File: src/rtl/onewire_pkg.sv
// Shared encodings and microsecond timing constants for the 1-Wire master.
package onewire_pkg;

  typedef enum logic [1:0] {
    CMD_RESET = 2'b00,
    CMD_WRITE = 2'b01,
    CMD_READ  = 2'b10,
    CMD_RSV   = 2'b11
  } cmd_e;

  typedef enum logic [2:0] {
    ST_IDLE     = 3'd0,
    ST_RST_LOW  = 3'd1,
    ST_RST_WAIT = 3'd2,
    ST_SLOT_LOW = 3'd3,
    ST_SLOT_REL = 3'd4,
    ST_RECOVER  = 3'd5
  } state_e;

  localparam logic [9:0] T_RST_US  = 10'd480;
  localparam logic [9:0] T_PRES_US = 10'd70;
  localparam logic [9:0] T_W0_US   = 10'd60;
  localparam logic [9:0] T_W1_US   = 10'd6;
  localparam logic [9:0] T_RD_US   = 10'd15;
  localparam logic [9:0] T_SLOT_US = 10'd70;
  localparam logic [9:0] T_REC_US  = 10'd2;

  // Reads share the short write-1 low pulse, so callers pass wbit=1 for reads.
  function automatic logic [9:0] slot_low_us(input logic wbit);
    return wbit ? T_W1_US : T_W0_US;
  endfunction

endpackage

File: src/rtl/onewire_sync.sv
// Two-flop synchronizer for the asynchronous pad input.
// ONEWIRE_GLITCH_FILTER_EN adds a 3-sample majority filter clocked by the us tick.
module onewire_sync (
  input  logic i_clk,
  input  logic i_reset,
  input  logic i_tick,
  input  logic i_pad,
  output logic o_line
);

  logic [1:0] r_sync;

  always_ff @(posedge i_clk) begin
    if (i_reset) r_sync <= 2'b00;
    else         r_sync <= {r_sync[0], i_pad};
  end

`ifdef ONEWIRE_GLITCH_FILTER_EN
  logic [2:0] r_hist;

  // History starts at the idle (released, pulled-up) level.
  always_ff @(posedge i_clk) begin
    if (i_reset)     r_hist <= 3'b111;
    else if (i_tick) r_hist <= {r_hist[1:0], r_sync[1]};
  end

  assign o_line = (r_hist[0] & r_hist[1]) | (r_hist[0] & r_hist[2]) | (r_hist[1] & r_hist[2]);
`else
  logic w_unused_tick;
  assign w_unused_tick = i_tick;
  assign o_line        = r_sync[1];
`endif

endmodule

File: src/rtl/onewire_master.sv
// 1-Wire bus master: reset/presence, write-bit and read-bit slots on an open-drain pad.
// Optional majority filter on the sampled line via ONEWIRE_GLITCH_FILTER_EN.
//
//   state       | meaning
//   ST_IDLE     | line released, waiting for a command
//   ST_RST_LOW  | reset pulse, line driven low
//   ST_RST_WAIT | line released, presence sampled
//   ST_SLOT_LOW | slot start, line driven low (long for write 0)
//   ST_SLOT_REL | line released, read bit sampled, slot runs out
//   ST_RECOVER  | inter-slot recovery, response issued on exit
module onewire_master
  import onewire_pkg::*;
#(
  parameter int unsigned CLK_DIV = 50
) (
  input  logic       i_clk,
  input  logic       i_reset,
  input  logic       i_cmd_valid,
  input  logic [1:0] i_cmd,
  input  logic       i_cmd_wbit,
  output logic       o_cmd_ready,
  output logic       o_rsp_valid,
  output logic       o_rsp_bit,
  output logic       o_busy,
  input  logic       i_pad,
  output logic       o_pad_o,
  output logic       o_pad_t
);

  localparam logic [7:0] PRESC_TC = 8'(CLK_DIV - 1);

  state_e     r_state, w_next;
  logic [7:0] r_presc;
  logic [9:0] r_us, w_limit;
  logic       r_wbit, r_is_read, r_sample, r_rsv, r_rsp_hold;
  logic       w_tick, w_entry, w_done, w_accept, w_line, w_pad_t, w_rec_done;
  logic       w_samp_pres, w_samp_read, w_rsp_now;

  onewire_sync u_sync (
    .i_clk   (i_clk),
    .i_reset (i_reset),
    .i_tick  (w_tick),
    .i_pad   (i_pad),
    .o_line  (w_line)
  );

  assign w_tick   = (r_presc == PRESC_TC);
  assign w_entry  = (w_next != r_state);
  assign w_accept = i_cmd_valid && o_cmd_ready;

  // Prescaler restarts with the us counter so every phase is an exact multiple of CLK_DIV.
  always_ff @(posedge i_clk) begin
    if (i_reset || w_entry) begin
      r_presc <= 8'd0;
      r_us    <= 10'd0;
    end else begin
      r_presc <= w_tick ? 8'd0 : r_presc + 8'd1;
      if (w_tick) r_us <= r_us + 10'd1;
    end
  end

  always_comb begin
    w_limit = 10'd0;
    case (r_state)
      ST_RST_LOW,
      ST_RST_WAIT: w_limit = T_RST_US;
      ST_SLOT_LOW: w_limit = slot_low_us(r_wbit);
      ST_SLOT_REL: w_limit = T_SLOT_US - slot_low_us(r_wbit);
      ST_RECOVER:  w_limit = T_REC_US;
      default:     w_limit = 10'd0;
    endcase
  end

  assign w_done = w_tick && (r_us == w_limit - 10'd1);

  always_ff @(posedge i_clk) begin
    if (i_reset) r_state <= ST_IDLE;
    else         r_state <= w_next;
  end

  always_comb begin
    w_next     = r_state;
    w_pad_t    = 1'b1;
    w_rec_done = 1'b0;
    case (r_state)
      ST_IDLE: begin
        if (w_accept) begin
          case (cmd_e'(i_cmd))
            CMD_RESET:          w_next = ST_RST_LOW;
            CMD_WRITE, CMD_READ: w_next = ST_SLOT_LOW;
            default:            w_next = ST_IDLE;
          endcase
        end
      end
      ST_RST_LOW: begin
        w_pad_t = 1'b0;
        if (w_done) w_next = ST_RST_WAIT;
      end
      ST_RST_WAIT: if (w_done) w_next = ST_RECOVER;
      ST_SLOT_LOW: begin
        w_pad_t = 1'b0;
        if (w_done) w_next = ST_SLOT_REL;
      end
      ST_SLOT_REL: if (w_done) w_next = ST_RECOVER;
      ST_RECOVER: begin
        if (w_done) begin
          w_next     = ST_IDLE;
          w_rec_done = 1'b1;
        end
      end
      default: w_next = ST_IDLE;
    endcase
  end

  // Read sample lands 15 us after slot start; the read low phase is always the short one.
  assign w_samp_pres = (r_state == ST_RST_WAIT) && w_tick && (r_us == T_PRES_US - 10'd1);
  assign w_samp_read = (r_state == ST_SLOT_REL) && r_is_read && w_tick &&
                       (r_us == T_RD_US - T_W1_US - 10'd1);

  always_ff @(posedge i_clk) begin
    if (i_reset) begin
      r_wbit     <= 1'b0;
      r_is_read  <= 1'b0;
      r_sample   <= 1'b0;
      r_rsv      <= 1'b0;
      r_rsp_hold <= 1'b0;
    end else begin
      r_rsv <= w_accept && (cmd_e'(i_cmd) == CMD_RSV);
      if (w_accept) begin
        r_is_read <= (cmd_e'(i_cmd) == CMD_READ);
        r_wbit    <= (cmd_e'(i_cmd) == CMD_READ) ? 1'b1 : i_cmd_wbit;
        r_sample  <= 1'b0;
      end else if (w_samp_pres) begin
        r_sample <= ~w_line;
      end else if (w_samp_read) begin
        r_sample <= w_line;
      end
      if (o_rsp_valid) r_rsp_hold <= w_rsp_now;
    end
  end

  assign w_rsp_now   = r_rsv ? 1'b0 : r_sample;
  assign o_rsp_valid = !i_reset && (w_rec_done || r_rsv);
  assign o_rsp_bit   = o_rsp_valid ? w_rsp_now : r_rsp_hold;
  assign o_cmd_ready = (r_state == ST_IDLE) && !i_reset;
  assign o_busy      = (r_state != ST_IDLE);
  assign o_pad_o     = 1'b0;
  assign o_pad_t     = w_pad_t;

endmodule
File: config.mk
export PLATFORM = ihp-sg13g2
export DESIGN_NAME = onewire_master
export DESIGN_NICKNAME = d
export VERILOG_FILES = /design/src/rtl/onewire_pkg.sv /design/src/rtl/onewire_sync.sv /design/src/rtl/onewire_master.sv
export SDC_FILE = /design/constraint.sdc
export NUM_CORES = 1
export LEC_CHECK = 0
export BUFFER_PORTS_ARGS = -buffer_cell sg13g2_buf_4
export CAP_MARGIN = 25
export CORE_MARGIN = 20
export CORE_UTILIZATION = 56
export CTS_BUF_LIST = sg13g2_buf_4 sg13g2_buf_8
export CTS_CLUSTER_DIAMETER = 30
export DETAILED_ROUTE_END_ITERATION = 10
export HOLD_SLACK_MARGIN = 0.02
export PLACE_DENSITY = 0.79
export SYNTH_ARGS = -nofsm -noshare
export SYNTH_HDL_FRONTEND = slang
export SYNTH_SLANG_ARGS = --single-unit
File: constraint.sdc
create_clock -name i_clk -period 1.6 [get_ports i_clk]
set_input_delay 0.48 -clock i_clk [delete_from_list [all_inputs] [get_ports i_clk]]
set_output_delay 0.48 -clock i_clk [all_outputs]
set_load 0.01 [all_outputs]
-- Word-level counts from Yosys, hierarchy flattened
Index checks and enable logic that the tools add are counted.
- register bits after elaboration: 28
- latch bits: 0
- RAM bits: 0
- memory bits (read-only): 0
- input bits: 7
- word-level logic and storage cells: 67
- memories: 0
- $add $sub $neg: 4
- $mul: 0
- divide/modulo/power cells: 0
- magnitude comparators: 0
- equal/unequal tests: 13
- shift-type cells: 0
- mux-type cells: 17
- bitwise logic cells: 1
- reductions and logical operators: 23
- operators with widths (kind ; number):
    $pmux W10 S4 ; 1
    $mux W3 ; 5
    $pmux W3 S5 ; 1
    $reduce_or A2 Y1 ; 6
    $add A10 B1 Y10 const B ; 1
    $eq A10 B10 Y1 ; 1
    $eq A10 B4 Y1 const B ; 1
    $eq A10 B7 Y1 const B ; 1
    $logic_and A1 B1 Y1 ; 10
    $sub A10 B1 Y10 const B ; 1
    $add A8 B1 Y8 const B ; 1
    $eq A8 B6 Y1 const B ; 1
    $mux W1 ; 8
    $sub A7 B6 Y8 const A ; 1
    $eq A3 B2 Y1 const B ; 2
    $eq A3 B3 Y1 const B ; 2
    $mux W6 ; 1
    $eq A2 B2 Y1 const B ; 2
    $pmux W2 S2 ; 1
    $eq A3 B1 Y1 const B ; 1
    $logic_not A3 Y1 ; 1
    $ne A3 B3 Y1 ; 1
    $reduce_bool A3 Y1 ; 1
    $eq A2 B1 Y1 const B ; 1
    other kinds (5) ; 6

-- Logic depth before layout (Yosys ltp)
Gate-level depths: netlist (run 1).
- depth in word-level cells: 11
- depth in mapped cells: 10

-- Cells and area by module
Synthesis (run 1) repeated with hierarchy kept, for this count alone.
- cell total of the unflattened synthesis: 208
- area total of the unflattened synthesis: 3209.6 um^2
- by module, submodules not included (module ; instances ; cells each ; area each (um^2) ; seq. area each (um^2)):
    onewire_master ; 1 ; 203 ; 3086.3 ; 1273.7
    onewire_sync ; 1 ; 5 ; 123.4 ; 98.0

-- Worst setup path before layout (run 1)
Ideal clock, no wire load.
- path type: register to output
- start point: register r_state[1]
- end point: output port o_rsp_bit
- data arrival time: 1.239 ns
- setup slack: -0.119 ns
- cell stages (with the launch flop): 9
- buffers on the path: 1
- path through: dfrbpq_1 -> buf_16 -> nor3_2 -> nor2_1 -> xnor2_1 -> nand4_1 -> or4_2 -> or4_1 -> nand3_1
- cells in the longest elaborated chain, start to end: 11
- elaborated cells between the ends (all ways): 15
- RTL lines (item ; line ; source):
    start: declaration ; onewire_master.sv:32 ; state_e r_state, w_next;
    start signal: assignment ; onewire_master.sv:78 ; else r_state <= w_next;
    $eq A3 B2 Y1 or $eq A3 B1 Y1 (tied branches) ; onewire_master.sv:64 ; case (r_state)
    $reduce_or A2 Y1 ; onewire_master.sv:64 ;
    $pmux W10 S4 ; onewire_master.sv:64 ;
    $sub A10 B1 Y10 ; onewire_master.sv:74 ; assign w_done = w_tick && (r_us == w_limit - 10'd1);
    $eq A10 B10 Y1 ; onewire_master.sv:74 ;
    $logic_and A1 B1 Y1 ; onewire_master.sv:74 ;
    $mux W1 ; onewire_master.sv:106 ; if (w_done) begin
    $mux W1 (*) ; onewire_master.sv:85 ; case (r_state)
    $logic_or A1 B1 Y1 (*) ; onewire_master.sv:143 ; assign o_rsp_valid = !i_reset && (w_rec_done || r_rsv);
    $logic_and A1 B1 Y1 (*) ; onewire_master.sv:143 ;
    $mux W1 (*) ; - ;
    end: declaration ; onewire_master.sv:23 ; output logic o_rsp_bit,
Mark *: on every way between the ends. The rest lies on a longest branch, timed or not.

-- Final worst setup path (run 1)
Same ends and word-level chain as after synthesis.

==> impl_metrics.yaml, run 1 <==
placement:
  port_buffers: 11
  place_congestion: 0.484
  pre_cts_ws_ns: -0.190
  dpl.hpwl_um: 3980
  dp_cells: 277
synthesis:
  synth_area_per_cell_um2: 16.4
  synth_cell_type_count: 37
  synth_seq_cells: 28
  seq_area_frac_synth_pct: 42.3
  synth_cells: 198
  synth_xor_area_share_pct: 9.41
  synthMuxAreaShare_pct: 2.91
  syn_area_mm2: 0.00324
  synthSimpleGateAreaFrac_pct: 31.1
  ys_warn_count: 1
  synth_compound_area_share_pct: 5.76
  synth_ff_type: "dfrbpq_1"
  synth_comb_area_leader: "simple AND/OR/NAND/NOR gates"
sta:
  hold_violations: 0
  setup_viol: 14
  slew_viol_final: 0
  final.setup.tns_ns: -0.847
  finClkSkew_ns: 0.00828
  drv_fanout: 0
  slew-limit-headroom_pct: 91.4
  max_freq_ghz: 0.505
  tightest_slew_ns: 0.216
  min_period_ns: 1.98
  hold_ws_ns: 0.255
  fin_crit_sh_pct: 124
  rsz0062_at_grt: "true"
  fin_ws_ns: -0.381
routing:
  vias_per_cell: 5.31
  remaining_drc_errors: 0
  metal2_length_um: 3270
  metal3WireLength_um: 2160
  ant_nets: 0
  wl_um: 5650
  dr.pass1.iters: 4
  first_iter_violations: 108
  post_drt_wl_per_cell_um: 18.6
  vias: 1615
  metal4WireLength_um: 218
  dr.max_layer_used: "Metal4"
cts:
  cts_max_path_buffers: 2
  cts_max_level: 2
  path_clk_slew_ns: 0.05
  clock_latency_ns: 0.20
  cts_sinks: 28
  cts_tree: "done"
  clockRootBuffer: "buf_4"
  hold_buffers: 0
  numCtsBuffers: 5
layout:
  fin_cells: 304
  post-route-util_pct: 76.5
  n_antenna_cell: 0
  drive_above_1_share_pct: 21.4
  fin_nets: 312
  num-fill-cells: 227
  multi_input_area_mm2: 0.00166
  syn2layout_area_growth_pct: 28.6
  seq_area_mm2: 0.00138
global_route:
  antenna_found_initial: 0
  grt_pass1_wl_um: 9370
  overflow: 0
  grt_start_max_net_pins: 9
  grt_pass1_vias: 1611
  grt_use_total_pct: 6.00
power:
  leakage_nw: 107
  ir_worst_vdd_uv: 3250
  power_density_mw_per_mm2: 341
worst_setup_path:
  crit_path_top_delay_cell: "or4_2"
  cp.buffers_inverters: 2
  max_stage_delay_ns: 0.26
  startpoint_type: "flop"
  crit_path_end_kind: "primary output"
  crit_chain: "buf_2 -> nor3_2 -> nor2_2 -> xnor2_1 -> nand4_1 -> or4_2 -> or4_1 -> nand3_1 -> buf_4"
  critPathTopFamily: "simple AND/OR/NAND/NOR gates"
  cp_max_fo: 5
  critPathKind: "reg2out"
  worstPathArrival_ns: 1.50
  required_ns: 1.12
worst_hold_path:
  hold_path_class: "reg2reg"
floorplan:
  placementRows: 19
  taps: 0
  start_util_pct: 59.5
  ios: 13
  fp.dieW_um: 116
  die_y_um: 116
  dieArea_mm2: 0.0135
  core_mm2: 0.00545
job:
  max_cap_violations: 0
outcome:
  status: "finished with violations"
  violations: "setup timing"
-- final cells by class --
cell class                      instances  share of cell area [%]
Multi-Input combinational cell        146                    39.9
Sequential cell                        28                    33.1
Timing Repair Buffer                   84                    18.6
Tie cell                               29                    5.05
Clock buffer                            5                    1.74
Inverter                               11                    1.44
Clock inverter                          1                   0.131
-- placed cells by master (no fill, tap or decap), types with 2 or more instances in the layout --
cell type and instances:
xor2_1 9, mux2_2 2, a21oi_1 2, nand3b_1 4, dfrbpq_1 24, o21ai_1 6, nor2b_1 7, nand2b_1 4
nor2_2 14, mux2_1 3, nor4_2 2, nand4_1 5, nand3_1 9, and2_1 4, a22oi_1 2, buf_1 62
or2_1 4, nor3_1 3, a221oi_1 4, nand2_1 10, tiehi 28, xnor2_1 12, nor2_1 13, inv_1 12
nor3_2 6, nor2b_2 3, buf_2 7, dfrbpq_2 4, buf_8 5, nor4_1 5, buf_4 15, and3_1 3
and2_2 2
-- worst reg2reg max path, stage by stage (launching register included) --
cell	delay, ns
dfrbpq_2	0.24
buf_2	0.10
nor2b_2	0.13
buf_1	0.10
buf_2	0.09
a22oi_1	0.06
o21ai_1	0.11
a221oi_1	0.12
nor4_2	0.16
buf_2	0.15
mux2_2	0.18
or2_1	0.11
-- cell families after synthesis --
logic type	count (synthesis)
simple gates	103
other cells	2
xor+xnor	21
mux	5
buf+inv	22
flops	28
compound gates	17
-- where the power goes --
group | switching [mW] | internal (mW)
Sequential | 0.00975 | 0.969
Combinational | 0.0923 | 0.0880
Clock | 0.147 | 0.118
-- per-layer routing --
layer   GRT usage [%]  vias up
Metal1              -      881
Metal2           17.1      689
Metal3           8.07       45
Metal4              0        0
Metal5              0        -
-- cells in the mapped netlist, types with 2 or more instances --
| master | n | share of area (%) |
|---|---|---|
| buf_8 | 2 | 1.5 |
| and3_1 | 3 | 1.2 |
| a221oi_1 | 4 | 1.8 |
| buf_2 | 3 | 0.84 |
| nor4_1 | 5 | 1.7 |
| xnor2_1 | 12 | 5.4 |
| nand3_1 | 9 | 2.5 |
| nand2b_1 | 5 | 1.4 |
| buf_16 | 2 | 2.8 |
| o21ai_1 | 6 | 1.7 |
| nor2_1 | 17 | 3.8 |
| a21oi_1 | 3 | 0.84 |
| nor4_2 | 2 | 1.3 |
| mux2_1 | 3 | 1.7 |
| a22oi_1 | 2 | 0.67 |
| buf_1 | 3 | 0.67 |
| nor3_2 | 2 | 1.0 |
| a21o_1 | 2 | 0.78 |
| nand4_1 | 5 | 1.7 |
| mux2_2 | 2 | 1.2 |
| dfrbpq_1 | 28 | 42 |
| nor2b_1 | 10 | 2.8 |
| nor2_2 | 10 | 3.4 |
| or2_1 | 4 | 1.1 |
| nor3_1 | 7 | 2.0 |
| inv_1 | 11 | 1.8 |
| nand3b_1 | 4 | 1.6 |
| xor2_1 | 9 | 4.0 |
| nand2_1 | 10 | 2.2 |
| and2_1 | 6 | 1.7 |
-- state kept, by name, summed over array words and instances, names as in the netlist --
name           count
u_sync.r_sync      2
r_is_read          1
r_presc            8
r_us              10
r_state            3
r_wbit             1
r_sample           1
r_rsv              1
r_rsp_hold         1
-- worst paths after layout --
check                                      start               end  slack [ns]  cells past startpoint
worst max-delay path                  r_state[1]         o_rsp_bit       -0.38                      9
worst min-delay path            u_sync.r_sync[0]  u_sync.r_sync[1]        0.25                      1
worst max register to register        r_state[2]        r_state[1]       -0.06                     11
worst min register to register  u_sync.r_sync[0]  u_sync.r_sync[1]        0.25                      1
-- stage by stage --
step                total power [mW]  area (um2)
floorplan                       1.10        3460
global placement                1.14        3820
detailed placement              1.15        3820
CTS                             1.42        4130
global route                    1.47        4170
finish                          1.42        4170
-- repair_timing --
item                                    CTS  global route
pin swaps                                19             8
setup buffers                            22             5
endpoints found under the setup margin   19            24
endpoints found under the hold margin     0             0
resized for setup                        16            10
Power figures use the tool's default switching activity.
==> run 2, diff against run 1 <==
- REMOVE_ABC_BUFFERS: default -> 1
==> impl_metrics.yaml, run 2 (same netlist as run 1, synthesis figures left out) <==
placement:
  dpl.hpwl_um: 4020
  post_dp_cell_area_mm2: 0.00380
  place_congestion: 0.479
  port_buffers: 11
worst_hold_path:
  hp-start: "u_sync.r_sync[0]"
  hold_path_end: "u_sync.r_sync[1]"
  hold_depth: 1
  hold_path_class: "reg2reg"
layout:
  final_cell_mix: "buf_1 (51), tiehi (28), dfrbpq_1 (26)"
  drive_above_1_share_pct: 16.3
  reg_top3: "r_us x10, r_presc x8, r_state x3"
  post-route-util_pct: 73.0
  regMostFlops: "r_us"
  stdcell_area_mm2: 0.00397
  n_antenna_cell: 0
  syn2layout_area_growth_pct: 22.6
  largest_reg_flops: 10
  fin_nets: 297
  layout_commonest_cell: "buf_1"
sta:
  drv_fanout: 0
  slew_viol_final: 0
  min_period_ns: 1.95
  slew-limit-headroom_pct: 90.7
  fin_ws_ns: -0.348
  setup_viol: 2
  finClkSkew_ns: 0.00863
  fin_crit_sh_pct: 122
  hold_violations: 0
  max_freq_ghz: 0.513
  rsz0062_at_grt: "true"
  tightest_slew_ns: 0.234
outcome:
  violations: "setup timing"
  status: "finished with violations"
global_route:
  antenna_found_initial: 0
  grt_pass1_wl_um: 8720
  overflow: 0
  grt_start_max_net_pins: 9
  grt_pass1_vias: 1566
  grt_use_total_pct: 5.61
routing:
  wl_um: 5230
  first_iter_violations: 60
  post_drt_wl_per_cell_um: 18.2
  vias_per_cell: 5.13
  ant_nets: 0
  dr.pass1.iters: 4
  remaining_drc_errors: 0
  vias: 1478
worst_setup_path:
  r2r-end: "r_presc[5]"
  max_stage_delay_ns: 0.27
  startpoint_type: "flop"
  required_ns: 1.12
  rr_worst_depth: 11
  crit_path_end_kind: "primary output"
  crit_chain: "nand3b_1 -> buf_2 -> nor2_2 -> o21ai_1 -> and2_1 -> or4_2 -> or4_1 -> nand3_1 -> buf_4"
  reg2reg_slack_ns: 0.02
  cp_max_fo: 8
  crit_path_top_delay_cell: "or4_2"
  critPathKind: "reg2out"
  worstPathArrival_ns: 1.47
  reg2reg_from: "r_state[1]"
cts:
  clockRootBuffer: "buf_4"
  cts_max_path_buffers: 2
  clock_latency_ns: 0.20
  path_clk_slew_ns: 0.05
  hold_buffers: 0
  cts_sinks: 28
  cts_tree: "done"
  numCtsBuffers: 5
  cts_max_level: 2
floorplan:
  ios: 13
  taps: 0
  start_util_pct: 59.5
  fp.dieW_um: 116
  core_mm2: 0.00545
  dieArea_mm2: 0.0135
  die_y_um: 116
  placementRows: 19
power:
  ir_worst_vdd_uv: 2160
  power_density_mw_per_mm2: 351
  leakage_nw: 115
  finalPower_mw: 1.40
job:
  max_cap_violations: 0
==> run 2: cell count changes in the layout (fill, tap and decap cells not counted), moves of 2 or more <==
| cell | before | now |
|---|---|---|
| and2_2 | 2 | 0 |
| nor3_2 | 6 | 2 |
| dfrbpq_2 | 4 | 2 |
| nor2b_1 | 7 | 10 |
| nor2_1 | 13 | 16 |
| buf_1 | 62 | 51 |
| buf_2 | 7 | 4 |
| nor3_1 | 3 | 7 |
| and2_1 | 4 | 6 |
| nor2_2 | 14 | 11 |
| dfrbpq_1 | 24 | 26 |
| nor2b_2 | 3 | 0 |
==> run 2: critical path: cells and delay by family, from the launching register on <==
kind / cells / cell delay (ns)
buffers and inverters: 2 / 0.20
and+or+nand+nor: 6 / 0.78
DFF: 1 / 0.23
AOI/OAI and AO/OA: 1 / 0.06
==> run 2: routing by layer <==
metal | vias to the layer above | wire [um] | track usage, %
Metal5 | - | 0 | 0
Metal1 | 846 | - | -
Metal2 | 611 | 3120 | 15.2
Metal3 | 21 | 1980 | 8.13
Metal4 | 0 | 124 | 0
==> run 2: how the worst max path moves through the flow <==
stage | startpoint | endpoint | slack, ns
floorplan | r_state[1] | o_rsp_bit | -0.15
global placement | r_state[2] | o_rsp_bit | -0.14
detailed placement | r_state[1] | o_rsp_bit | -0.18
CTS | r_state[2] | o_rsp_bit | -0.36
global route | r_state[2] | o_rsp_bit | -0.44
finish | r_state[2] | o_rsp_bit | -0.35
==> run 2: area by class of cell <==
cell class                 instances  area (um2)
clock buffer                       5        72.6
inverter                          11        59.9
sequential                        28        1380
multi-input combinational        146        1610
tie                               29         210
fill                             249        1470
timing repair buffer              69         646
==> run 2: through the flow <==
step,setup WS (ns),hold WS (ns),TNS (ns),std cells
2_1_floorplan,-0.150,0.243,-0.284,214
3_3_place_gp,-0.139,0.255,-0.257,276
3_5_place_dp,-0.178,0.258,-0.335,276
4_1_cts,-0.360,0.275,-3.69,291
5_1_grt,-0.445,0.280,-1.26,288
6_report,-0.348,0.272,-0.653,288
==> run 2: timing repair <==
| item | 4_1_cts | 5_1_grt |
|---|---|---|
| gates resized for setup | 4 | 7 |
| setup buffers | 10 | 4 |
| setup endpoints to repair | 2 | 23 |
| gates cloned | 0 | 0 |
| pin swaps | 16 | 7 |
==> run 2: report_power, final <==
part	internal [mW]	total [mW]	switching, mW
registers	0.968	0.977	0.00852
logic	0.0764	0.159	0.0831
clock network	0.116	0.259	0.143
==> run 3, diff against run 2 <==
- CORE_ASPECT_RATIO: default -> 1.25
==> impl_metrics.yaml, run 3 (same netlist as run 1, synthesis figures left out) <==
outcome:
  status: "finished with violations"
  violations: "setup timing"
floorplan:
  fp.dieW_um: 108
  ios: 13
  die_y_um: 125
  placementRows: 21
  taps: 0
  start_util_pct: 60.3
  core_mm2: 0.00537
  dieArea_mm2: 0.0135
routing:
  dr.pass1.iters: 4
  vias_per_cell: 5.62
  vias: 1714
  wl_um: 6710
  post_drt_wl_per_cell_um: 22.0
  metal3WireLength_um: 2100
  first_iter_violations: 159
  metal2_length_um: 3830
  ant_nets: 0
  metal4WireLength_um: 781
  remaining_drc_errors: 0
cts:
  cts_sinks: 28
  hold_buffers: 0
  cts_tree: "done"
  cts_max_level: 2
  clockRootBuffer: "buf_4"
  numCtsBuffers: 5
  path_clk_slew_ns: 0.05
  cts_max_path_buffers: 2
  clock_latency_ns: 0.20
global_route:
  grt_pass1_vias: 1626
  antenna_found_initial: 0
  grt_start_max_net_pins: 9
  grt_pass1_wl_um: 9930
  grt_use_total_pct: 6.58
  overflow: 0
power:
  leakage_nw: 102
  p_seq_share_pct: 69.6
  power_density_mw_per_mm2: 340
  p_switching_mw: 0.245
  ir_worst_vdd_uv: 6240
  p_sw_share_pct: 17.4
  finalPower_mw: 1.41
  clkPwrFrac_pct: 18.3
  p_int_mw: 1.16
  comb_power_share_pct: 12.1
worst_setup_path:
  critPathKind: "reg2out"
  reg2reg_from: "r_state[1]"
  worstPathArrival_ns: 1.60
  startpoint_type: "flop"
  required_ns: 1.12
  cp_max_fo: 6
  crit_path_end_kind: "primary output"
  crit_start: "r_state[2]"
placement:
  dpl.hpwl_um: 4530
  place_congestion: 0.468
  dp_cells: 274
  pre_cts_ws_ns: -0.254
  port_buffers: 11
job:
  max_cap_violations: 0
sta:
  rsz0062_at_grt: "true"
  tightest_slew_ns: 0.311
  min_period_ns: 2.08
  max_freq_ghz: 0.480
  slew-limit-headroom_pct: 87.6
  hold_violations: 0
  hold_ws_ns: 0.264
  drv_fanout: 0
  setup_viol: 24
  slew_viol_final: 0
  fin_ws_ns: -0.485
  finClkSkew_ns: 0.00497
  fin_crit_sh_pct: 130
layout:
  n_antenna_cell: 0
  final_cell_mix: "buf_1 (57), tiehi (28), dfrbpq_1 (25)"
  reg_top3: "r_us x10, r_presc x8, r_state x3"
  fin_nets: 314
  syn2layout_area_growth_pct: 27.9
  post-route-util_pct: 77.2
  layout_commonest_cell: "buf_1"
  num-fill-cells: 227
  regMostFlops: "r_us"
  drive_above_1_share_pct: 21.0
  largest_reg_flops: 10
  fin_cells: 305
worst_hold_path:
  hold_path_class: "reg2reg"
  hp-start: "u_sync.r_sync[0]"
==> run 3: metrics by stage <==
step	instance area (um2)	setup TNS, ns
6_report	4150	-2.34
5_1_grt	4150	-4.19
3_3_place_gp	3770	-0.239
3_5_place_dp	3770	-1.90
4_1_cts	4060	-1.20
2_1_floorplan	3240	-0.284
==> run 3: power groups by stage <==
stage	Clock (mW)	Combinational (mW)	Sequential [mW]
2_1_floorplan	0	0.0757	0.995
3_3_place_gp	0	0.144	0.990
3_5_place_dp	0	0.150	0.991
4_1_cts	0.266	0.157	0.978
5_1_grt	0.284	0.185	0.980
6_report	0.257	0.170	0.980
==> run 3: metal layers <==
layer	global-route usage, %	vias to the layer above	part of all wire, %
Metal3	7.37	102	31
Metal2	20.2	731	57
Metal4	0.794	0	12
Metal5	0	-	0
Metal1	-	881	-
==> run 3: repair_timing <==
item,4_1_cts,5_1_grt
setup endpoints to repair,20,23
gates cloned,0,0
pin swaps,11,7
setup buffers,21,6
gates resized for setup,14,16
==> run 3: final timing paths <==
path | slack, ns | end | depth (start not counted)
hold reg to reg | 0.26 | u_sync.r_sync[1] | 1
setup reg to reg | -0.43 | r_sample | 21
setup / recovery | -0.48 | o_rsp_bit | 10
hold / removal | 0.26 | u_sync.r_sync[1] | 1
==> run 3: layout make-up <==
type                       instances  area (um2)  share of cell area (%)
tie                               29         210                    5.08
sequential                        28        1380                    33.2
inverter                          11        59.9                    1.44
multi-input combinational        146        1640                    39.5
clock buffer                       5        72.6                    1.75
timing repair buffer              86         789                    19.0
==> run 3: worst max-delay path, cell delays in order, from the launching register on <==
cell and delay (ns):
dfrbpq_2 0.22, buf_1 0.09, nor3_2 0.13, nor2_1 0.09
xnor2_1 0.11, nand4_1 0.17, or4_2 0.26, buf_8 0.09
nand3_1 0.05, nand3_1 0.10, buf_4 0.10
